--- src/rtl/expression_dispatcher.sv ---
// expression_dispatcher: job FIFO feeding expression_solver, one job in flight.
// Optional solver watchdog in WAIT is enabled by defining JOB_TIMEOUT_EN.
module expression_dispatcher #(
  parameter int DATA_WIDTH     = 16,
  parameter int X_WIDTH        = 8,
  parameter int DEPTH          = 4,
  parameter int TIMEOUT_CYCLES = 64
) (
  input  logic                    clk,
  input  logic                    rst,
  input  logic                    in_valid,
  output logic                    in_ready,
  input  logic [X_WIDTH-1:0]      in_x,
  input  logic [DATA_WIDTH-1:0]   in_a,
  input  logic [DATA_WIDTH-1:0]   in_b,
  input  logic [DATA_WIDTH-1:0]   in_c,
  output logic                    sol_start,
  output logic [X_WIDTH-1:0]      sol_x,
  output logic [DATA_WIDTH-1:0]   sol_a,
  output logic [DATA_WIDTH-1:0]   sol_b,
  output logic [DATA_WIDTH-1:0]   sol_c,
  input  logic [DATA_WIDTH-1:0]   sol_result,
  input  logic                    sol_zero,
  input  logic                    sol_overflow,
  input  logic                    sol_completed,
  output logic                    out_valid,
  input  logic                    out_ready,
  output logic [DATA_WIDTH-1:0]   out_result,
  output logic                    out_zero,
  output logic                    out_overflow,
  output logic                    out_timeout,
  output logic                    busy,
  output logic [$clog2(DEPTH):0]  fifo_count
);

  localparam int AW = $clog2(DEPTH);
  localparam logic [AW:0] FULL = (AW+1)'(DEPTH);

  typedef struct packed {
    logic [X_WIDTH-1:0]    x;
    logic [DATA_WIDTH-1:0] a;
    logic [DATA_WIDTH-1:0] b;
    logic [DATA_WIDTH-1:0] c;
  } job_t;

  typedef enum logic [1:0] {
    IDLE, ISSUE, WAIT, HOLD
  } state_t;

  state_t        state_q, state_d;
  job_t          mem [DEPTH];
  logic [AW-1:0] wr_ptr, rd_ptr;
  logic [AW:0]   count, count_d;
  logic          in_ready_q;
  logic          push, pop, fin, tmo_hit;

  assign push = in_valid && in_ready_q;
  assign pop  = (state_q == IDLE) && (count != '0)
             && !sol_completed;
  assign fin  = (state_q == WAIT)
             && (sol_completed || tmo_hit);

  always_comb begin
    count_d = count;
    unique case (1'b1)
      push && !pop: count_d = count + 1'b1;
      pop && !push: count_d = count - 1'b1;
      default: ;
    endcase
  end

  always_ff @(posedge clk) begin
    if (push) mem[wr_ptr] <= '{in_x, in_a, in_b, in_c};
  end

  always_ff @(posedge clk or negedge rst) begin
    if (!rst) begin
      wr_ptr     <= '0;
      rd_ptr     <= '0;
      count      <= '0;
      in_ready_q <= 1'b1;
    end else begin
      if (push) wr_ptr <= wr_ptr + 1'b1;
      if (pop)  rd_ptr <= rd_ptr + 1'b1;
      count      <= count_d;
      in_ready_q <= (count_d < FULL);
    end
  end

  // Operands stay on the solver bus until the next pop.
  always_ff @(posedge clk or negedge rst) begin
    if (!rst) begin
      sol_x <= '0;
      sol_a <= '0;
      sol_b <= '0;
      sol_c <= '0;
    end else if (pop) begin
      sol_x <= mem[rd_ptr].x;
      sol_a <= mem[rd_ptr].a;
      sol_b <= mem[rd_ptr].b;
      sol_c <= mem[rd_ptr].c;
    end
  end

  always_ff @(posedge clk or negedge rst) begin
    if (!rst) state_q <= IDLE;
    else      state_q <= state_d;
  end

  always_comb begin
    state_d = state_q;
    unique case (state_q)
      IDLE:    if (pop) state_d = ISSUE;
      ISSUE:   state_d = WAIT;
      WAIT:    if (fin) state_d = HOLD;
      HOLD:    if (out_ready) state_d = IDLE;
      default: state_d = IDLE;
    endcase
  end

  // A completion in the watchdog's last cycle still wins.
  always_ff @(posedge clk or negedge rst) begin
    if (!rst) begin
      out_result   <= '0;
      out_zero     <= 1'b0;
      out_overflow <= 1'b0;
    end else if (fin) begin
      out_result   <= sol_completed ? sol_result : '0;
      out_zero     <= sol_completed && sol_zero;
      out_overflow <= sol_completed && sol_overflow;
    end
  end

`ifdef JOB_TIMEOUT_EN
  localparam int TW = $clog2(TIMEOUT_CYCLES + 1);
  localparam logic [TW-1:0] TLAST = TW'(TIMEOUT_CYCLES - 1);

  logic [TW-1:0] wcnt;

  always_ff @(posedge clk or negedge rst) begin
    if (!rst)                  wcnt <= '0;
    else if (state_q == ISSUE) wcnt <= '0;
    else if (state_q == WAIT)  wcnt <= wcnt + 1'b1;
  end

  assign tmo_hit = (state_q == WAIT) && (wcnt == TLAST);

  always_ff @(posedge clk or negedge rst) begin
    if (!rst)     out_timeout <= 1'b0;
    else if (fin) out_timeout <= !sol_completed;
  end
`else
  assign tmo_hit     = 1'b0;
  assign out_timeout = 1'b0;
`endif

  assign in_ready   = in_ready_q;
  assign fifo_count = count;
  assign sol_start  = (state_q == ISSUE) || (state_q == WAIT);
  assign out_valid  = (state_q == HOLD);
  assign busy       = (state_q != IDLE);

endmodule

--- config.mk ---
export PLATFORM = ihp-sg13g2
export DESIGN_NAME = expression_dispatcher
export DESIGN_NICKNAME = d
export VERILOG_FILES = /design/src/rtl/expression_dispatcher.sv
export SDC_FILE = /design/constraint.sdc
export NUM_CORES = 1
export LEC_CHECK = 0
export BUFFER_PORTS_ARGS = -buffer_cell sg13g2_buf_2
export CORE_AREA = 17 17 302 305
export CTS_BUF_LIST = sg13g2_buf_8
export DETAILED_ROUTE_END_ITERATION = 8
export DIE_AREA = 0 0 319 322
export MAX_ROUTING_LAYER = Metal4
export PLACE_DENSITY_LB_ADDON = 0.3
export REMOVE_ABC_BUFFERS = 1
export SETUP_SLACK_MARGIN = 0.1
export SLEW_MARGIN = 20
export SYNTH_ARGS = -nofsm -noshare
export SYNTH_HDL_FRONTEND = slang
export SYNTH_SLANG_ARGS = --single-unit
--- constraint.sdc ---
create_clock -name clk -period 1.4 [get_ports clk]
set_clock_uncertainty 0.05 [all_clocks]
set_input_delay 0.07 -clock clk [delete_from_list [all_inputs] [get_ports clk]]
set_output_delay 0.07 -clock clk [all_outputs]
set_load 0.1 [all_outputs]
==> results of run 1 <==
## stage by stage
stage               instance area [µm²]  instances  utilization  setup slack [ns]  hold WS [ns]
detailed placement                27300       1192        0.338             0.160         0.213
global route                      29800       1323        0.369            0.0973       0.00337
floorplan                         24700        932            -             -1.14         0.117
finish                            29800       1323        0.369             0.179        0.0348
CTS                               29700       1320        0.368             0.117       0.00514
global placement                  27300       1192        0.338             0.154         0.218
## layout make-up
cell class / count / area share
Timing Repair Buffer: 339 / 0.130
Clock inverter: 3 / 0.000609
Inverter: 6 / 0.00110
Tie cell: 225 / 0.0548
Clock buffer: 49 / 0.0388
Sequential cell: 308 / 0.507
Multi-Input combinational cell: 393 / 0.268
## state kept, by name, summed over array words and instances, names as in the netlist, 3 cells and up
signal and flops:
fifo_count 3, sol_a 16, mem 224, sol_b 16, out_result 16, sol_x 8, sol_c 16
## cell usage after synthesis, drive strengths merged
master / instances
a21o: 1
a21oi: 3
a22oi: 1
and2: 1
buf: 50
dfrbpq: 308
inv: 6
mux2: 298
mux4: 56
nand2: 3
nand2b: 1
nand3: 4
nand3b: 2
nor2: 4
nor2b: 2
nor3: 8
o21ai: 1
or2: 1
tiehi: 1
tielo: 1
xnor2: 5
xor2: 2
## critical path, stage by stage
cell and delay (ns):
dlygate4sd3_1 0.35, buf_2 0.09, nor2b_2 0.15, nand2_2 0.10, nor2_2 0.09, buf_4 0.14, buf_1 0.17, mux2_1 0.20
## cells by family after synthesis
logic type	share of synthesized area
AOI/OAI and AO/OA	0.00248
xor gates and xnor gates	0.00420
buffers and inverters	0.0449
DFF	0.624
muxes	0.312
other	0.000601
and+or+nand+nor	0.0113
## worst min path at each step
| stage | start | to |
|---|---|---|
| finish | sol_completed | state_q[0] |
| global route | sol_completed | state_q[0] |
| CTS | sol_completed | state_q[0] |
| detailed placement | sol_result[10] | out_result[10] |
| global placement | sol_result[6] | out_result[6] |
| floorplan | rst | fifo_count[0] |
## repair_timing
action | in CTS | in global routing
hold buffers | 76 | 0
endpoints found under the setup margin | 0 | 86
hold endpoints to repair | 245 | 0
resized for setup | 0 | 6
setup buffers | 0 | 3
## per-layer routing
| layer | vias up | track usage |
|---|---|---|
| Metal1 | 4018 | - |
| Metal5 | - | - |
| Metal3 | 9 | 0.101 |
| Metal4 | 0 | 0 |
| Metal2 | 3279 | 0.118 |
## power by group
| group | internal [mW] | switching, mW |
|---|---|---|
| registers | 18.0 | 1.51 |
| logic | 6.07 | 6.83 |
| clock network | 2.59 | 2.22 |
| total | 26.6 | 10.6 |
## layout by cell type (no fill, tap or decap), types with 8 or more instances in the layout
cell,n
buf_1,40
mux2_1,298
buf_4,10
dlygate4sd3_1,76
buf_2,195
buf_8,67
mux4_1,56
dfrbpq_1,308
tiehi,224
inv_1,8
==> metrics, run 1 <==
outcome=finished clean; Chip Height=322 µm; Starting DRT DRC Count=164; die area=103000 µm²; Worst Path Max Fanout=7; die width=319 µm; CTS tree=done; #FFs+latches synth=308; cell count after synthesis=759; Clock Latency Late Sink=0.30 ns; Post-Syn Area=24200 µm²; final count of hold timing violations=0; global-route wire length before repair=64.2 mm; Critical Path AT=1.35 ns; leakage=3400 nW; setup TNS=0 ns; drt wl/cell=32.2 µm; GRT Total Usage=0.0755; CTS root buffer=buf_8; YS warnings=1; Worst Tran Pin Value=0.303 ns; Ports=161; Area contributors post-synth=dfrbpq_1, mux2_1, mux4_1; Overflow after GRT=0; P&R area growth vs syn=23.2%; FP Rows=75; Rel. slew slack=0.879; peak supply drop=9.85 mV; worst min-delay path class=in2reg; initial antenna violation count=0; post-synth top area share=0.624; DRC viols=0; Worst Setup Path Type=in2reg; sequential share of the synthesized area=0.624; Metal4 Routed Length=135 µm; post-DP HPWL=31.7 mm; RSZ-0062 raised after global routing=true; CP endpoint=mem[3][2]; final wirelength=42.6 mm; largest net degree at the start of global routing=9; routed vias=7306; Min-Delay Path Depth=4; clk buf depth=3; Seq. cell area=15100 µm²; Worst setup SP type=input pin; Starting Density=0.299; setup violators final=0; Port-buffer cells=159; Power, Total=37.2 mW; Final Cycle Share=0.872; Antenna diodes=0; syn avg cell area=31.8 µm²; nets@finish=1400; post-route ant nets=0; CTS sink count=308; Power Dens Cells=1250 nW/µm²; fillers=4859; core area=80700 µm²; Worst-path clk slew=0.03 ns; WL Metal2=20.7 mm; Placer Congestion=0.612; Crit path required time=1.53 ns; Fmax=0.819 GHz; MaxCap Viol Count=0; max-fanout violation count=0; r2r endpoint=sol_b[5]; highest routed metal layer=Metal4; Max Slew Vio Count=0; CP Capture Type=register; multi-input combinational cell area=7980 µm²; Well Taps=0; worst flop-to-flop path startpoint=state_q[0]; vias in the first global route=8578; H-tree depth=3; CTS buffer count=48; Worst Setup SP=in_valid; worst reg2reg path depth=5; cell taking the most area after synthesis=dfrbpq_1; Netlist cell types=29; vias per cell=5.52; DR WL Metal3=21.7 mm; minimum clock period after layout=1.22 ns; flop2flop setup slack=0.19 ns; drt pass-1 iters=4; share of post-route cells with drive strength above 1=0.214
Note: power is estimated with default switching activity, not from simulation.
==> run 2, diff against run 1 <==
--- a/config.mk
+++ b/config.mk
@@ -6,10 +6,10 @@
 export NUM_CORES = 1
 export LEC_CHECK = 0
 export BUFFER_PORTS_ARGS = -buffer_cell sg13g2_buf_2
-export CORE_AREA = 17 17 302 305
+export CORE_AREA = 17 17 219 423
 export CTS_BUF_LIST = sg13g2_buf_8
 export DETAILED_ROUTE_END_ITERATION = 8
-export DIE_AREA = 0 0 319 322
+export DIE_AREA = 0 0 236 440
 export MAX_ROUTING_LAYER = Metal4
 export PLACE_DENSITY_LB_ADDON = 0.3
 export REMOVE_ABC_BUFFERS = 1
==> metrics, run 2 (synthesis gave the netlist of run 1 again) <==
outcome=finished clean; Placer Congestion=0.586; GRT Total Usage=0.0784; Worst Path Max Fanout=8; Well Taps=0; Rel. slew slack=0.864; Final Cycle Share=0.908; DRC viols=0; NetSw=10.6 mW; Reg power frac=0.523; max-fanout violation count=0; CTS buffer count=48; CP delay by family, top=buffers and inverters; nets@finish=1396; CTS sink count=308; worst flop-to-flop path startpoint=state_q[1]; final count of hold timing violations=0; RSZ-0062 raised after global routing=true; worst reg2reg path depth=5; instance count on the critical path=8; Worst Setup SP=in_valid; Starting Density=0.299; Chip Height=440 µm; leakage=3400 nW; Worst Setup Path Type=in2reg; setup TNS=0 ns; Pint=26.8 mW; max reg flops=224; FP Rows=106; fillers=4826; drt pass-1 iters=4; CP Capture Type=register; Most common cell on crit path=buf_2; Crit path required time=1.53 ns; final non-filler cell total=1317; Critical Path AT=1.40 ns; post-DP HPWL=33.9 mm; Placed Cells=1187; CTS root buffer=buf_8; vias per cell=5.55; die width=236 µm; Worst setup SP type=input pin; CP max-delay cell=dlygate4sd3_1; r2r endpoint=sol_a[3]; Critical path buffers and inverters=4; Starting DRT DRC Count=197; Clk pwr share=0.129; CTS tree=done; clk buf depth=3; global-route wire length before repair=67.3 mm; worst min-delay path class=in2async; area of placed instances=27400 µm²; PnR worst setup slack=0.128 ns; MaxCap Viol Count=0; Fmax=0.786 GHz; Largest stage delay, worst path=0.35 ns; routed vias=7310; flop2flop setup slack=0.17 ns; setup violators final=0; core area=80800 µm²; commonest non-fill, non-tap cell in the layout=dfrbpq_1; final wirelength=45.2 mm; Power, Total=37.4 mW; CP endpoint=mem[1][29]; Overflow after GRT=0; Clock Latency Late Sink=0.30 ns; vias in the first global route=8439; initial antenna violation count=0; Power Dens Cells=1250 nW/µm²; switching part of the total=0.284; minimum clock period after layout=1.27 ns; largest register by flop count=mem; H-tree depth=3; largest net degree at the start of global routing=9; P&R area growth vs syn=23.9%; Max Slew Vio Count=0; worst slack, placed=0.0919 ns; Comb power frac=0.348; Port-buffer cells=159; Antenna diodes=0; worst-path cell chain=dlygate4sd3_1 > buf_2 > nor2b_2 > nand2_2 > nor2_2 > buf_8 > buf_2 > mux2_1; Finished Cell Area=29900 µm²; share of post-route cells with drive strength above 1=0.219; die area=104000 µm²; Ports=161; Worst-path clk slew=0.03 ns; post-route ant nets=0; drt wl/cell=34.3 µm; peak supply drop=11.3 mV; most frequent cells in the layout=dfrbpq_1, mux2_1, tiehi; Worst Tran Pin Value=0.341 ns
-- run 2: final cells by class --
type                       instances  area [µm²]  share of cell area
clock buffer                      49        1160              0.0386
clock inverter                     1        10.9            0.000364
inverter                           6        32.7             0.00109
multi-input combinational        393        7980               0.267
sequential                       308       15100               0.504
tie                              225        1630              0.0546
timing repair buffer             335        4030               0.135
-- run 2: worst min-delay path by stage --
stage,startpoint,endpoint,cells after the start
2_1_floorplan,rst,fifo_count[0],0
3_3_place_gp,sol_result[8],out_result[8],2
6_report,rst,sol_a[11],1
4_1_cts,rst,sol_a[11],1
3_5_place_dp,sol_result[13],out_result[13],2
5_1_grt,rst,sol_a[11],1
-- run 2: stage by stage --
step / hold slack [ns] / utilization
2_1_floorplan: 0.117 / -
3_3_place_gp: 0.219 / 0.339
3_5_place_dp: 0.218 / 0.339
4_1_cts: 0.0987 / 0.370
5_1_grt: 0.0846 / 0.371
6_report: 0.0886 / 0.371
-- run 2: timing repair --
| action | CTS | global route |
|---|---|---|
| gates resized for setup | 4 | 4 |
| hold buffers | 77 | 0 |
| pin swaps | 0 | 2 |
| setup buffers | 0 | 3 |
| endpoints found under the setup margin | 12 | 129 |
| endpoints found under the hold margin | 245 | 0 |
-- run 2: metal layers --
layer,track usage,vias up,routed length (µm)
Metal2,0.147,3258,25800
Metal3,0.0863,31,18900
Metal1,-,4021,-
Metal5,-,-,0
Metal4,0,0,436
-- run 2: power groups by stage --
stage / Clock (mW) / Sequential, mW / Combinational (mW)
after floorplan: 0 / 23.1 / 6.59
after global placement: 0 / 19.7 / 12.9
after detailed placement: 0 / 19.7 / 13.0
after CTS: 4.97 / 19.6 / 13.2
after global routing: 5.29 / 19.9 / 13.8
final: 4.82 / 19.6 / 13.0
==> run 3, diff against run 2 <==
==> constraint.sdc (replaced) <==
create_clock -name clk -period 1.4 [get_ports clk]
set_clock_uncertainty 0.05 [all_clocks]
set_input_delay 0.28 -clock clk [delete_from_list [all_inputs] [get_ports clk]]
set_output_delay 0.28 -clock clk [all_outputs]
set_load 0.1 [all_outputs]
==> metrics, run 3 (synthesis gave the netlist of run 1 again) <==
outcome=finished clean; Reg power frac=0.525; die area=104000 µm²; Clk pwr share=0.131; largest register by flop count=mem; worst flop-to-flop path startpoint=rd_ptr[0]; Clock Latency Late Sink=0.30 ns; Starting Density=0.299; FP Rows=106; flop2flop setup slack=0.20 ns; vias per cell=5.74; initial antenna violation count=0; Well Taps=0; setup violators final=0; Placer Congestion=0.593; Starting DRT DRC Count=257; Worst-path clk slew=0.03 ns; Hold Crit Start=sol_result[8]; Power, Total=37.2 mW; Antenna diodes=0; post-DP HPWL=34.2 mm; P&R area growth vs syn=18.4%; CTS tree=done; Worst setup SP type=register; Comb power frac=0.344; Largest stage delay, worst path=0.34 ns; WHS=0.123 ns; post-route ant nets=0; switching part of the total=0.284; DRC viols=0; peak supply drop=19.3 mV; nets@finish=1317; drt wl/cell=35.9 µm; Finished Cell Area=28600 µm²; final wirelength=44.5 mm; Pint=26.6 mW; area of placed instances=27400 µm²; Ports=161; Worst Tran Pin Value=0.371 ns; Rel. slew slack=0.852; CP max-delay cell=buf_1; CP Capture Type=register; Chip Height=440 µm; Critical Path AT=1.33 ns; Power Dens Cells=1300 nW/µm²; CTS root buffer=buf_8; clk buf depth=3; CTS buffer count=48; Worst Path Max Fanout=7; Worst Setup Path Type=reg2reg; core area=80800 µm²; routed vias=7117; GRT Total Usage=0.0777; commonest non-fill, non-tap cell in the layout=dfrbpq_1; worst min-delay path class=in2reg; leakage=3440 nW; die width=236 µm; share of post-route cells with drive strength above 1=0.228; Final Cycle Share=0.854; CTS sink count=308; Crit path required time=1.53 ns; H-tree depth=3; vias in the first global route=8273; Port-buffer cells=159; final count of hold timing violations=0; largest net degree at the start of global routing=9; NetSw=10.6 mW; most frequent cells in the layout=dfrbpq_1, mux2_1, tiehi; Overflow after GRT=0; RSZ-0062 raised after global routing=false; max-fanout violation count=0; Fmax=0.836 GHz; minimum clock period after layout=1.20 ns; max reg flops=224; worst-path cell chain=buf_1 > mux4_1 > mux2_1; global-route wire length before repair=66.2 mm; MaxCap Viol Count=0; Worst Setup SP=rd_ptr[0]; Max Slew Vio Count=0; drt pass-1 iters=4
## run 3: cell count changes in the layout (fill, tap and decap cells not counted)
| cell | delta |
|---|---|
| buf_1 | +3 |
| buf_4 | -3 |
| buf_8 | -1 |
| dlygate4sd3_1 | -77 |
| inv_1 | +1 |
| inv_4 | -1 |
| nand2b_1 | +1 |
| nand2b_2 | -1 |
## run 3: power by group through the flow
stage / clock [mW] / sequential (mW) / combinational, mW
after global routing: 5.33 / 19.9 / 13.6
after global placement: 0 / 19.7 / 12.8
final: 4.86 / 19.6 / 12.8
after floorplan: 0 / 23.1 / 6.59
after CTS: 5.00 / 19.6 / 13.0
after detailed placement: 0 / 19.8 / 12.9
## run 3: repair_timing
action                                 in CTS  in global routing
resized for setup                           1                  3
endpoints found under the hold margin       0                  0
setup buffers                               0                  0
hold buffers                                0                  0
pin swaps                                   0                  0
setup endpoints to repair                   1                  3
## run 3: final timing paths
check                           endpoint  cells past startpoint
max                            sol_c[10]                      3
min                        out_result[8]                      2
max reg2reg                    sol_c[10]                      3
min reg2reg                    sol_c[13]                      1
max in group asynchronous  out_result[5]                      3
min in group asynchronous       sol_a[2]                      2
## run 3: metrics by stage
stage	setup TNS (ns)	setup slack, ns	utilization	cells
4_1_cts	0	0.135	0.354	1239
3_3_place_gp	0	0.0866	0.339	1188
6_report	0	0.204	0.354	1239
5_1_grt	0	0.115	0.354	1239
2_1_floorplan	-219.94	-1.14	-	932
3_5_place_dp	0	0.0724	0.339	1188
## run 3: layer usage
metal   vias to the layer above  routed length [µm]  GRT usage
Metal4                        0                  89          0
Metal5                        -                   0          -
Metal3                       30               18700     0.0852
Metal1                     3854                   -          -
Metal2                     3233               25700      0.146
## run 3: cell type report
cell class	count	area, µm²
flip-flops and latches	308	15100
repair buffers	256	2700
tie cells	225	1630
fillers	4971	52200
multi-input cells	393	7980
clock inverters	1	5.44
inverters	6	32.7
clock buffers	50	1180
## run 3: critical path, delay by kind of cell, from the launching register on
| kind | cells | cell delay [ns] |
|---|---|---|
| DFF | 1 | 0.24 |
| muxes | 2 | 0.43 |
| buffers and inverters | 1 | 0.34 |
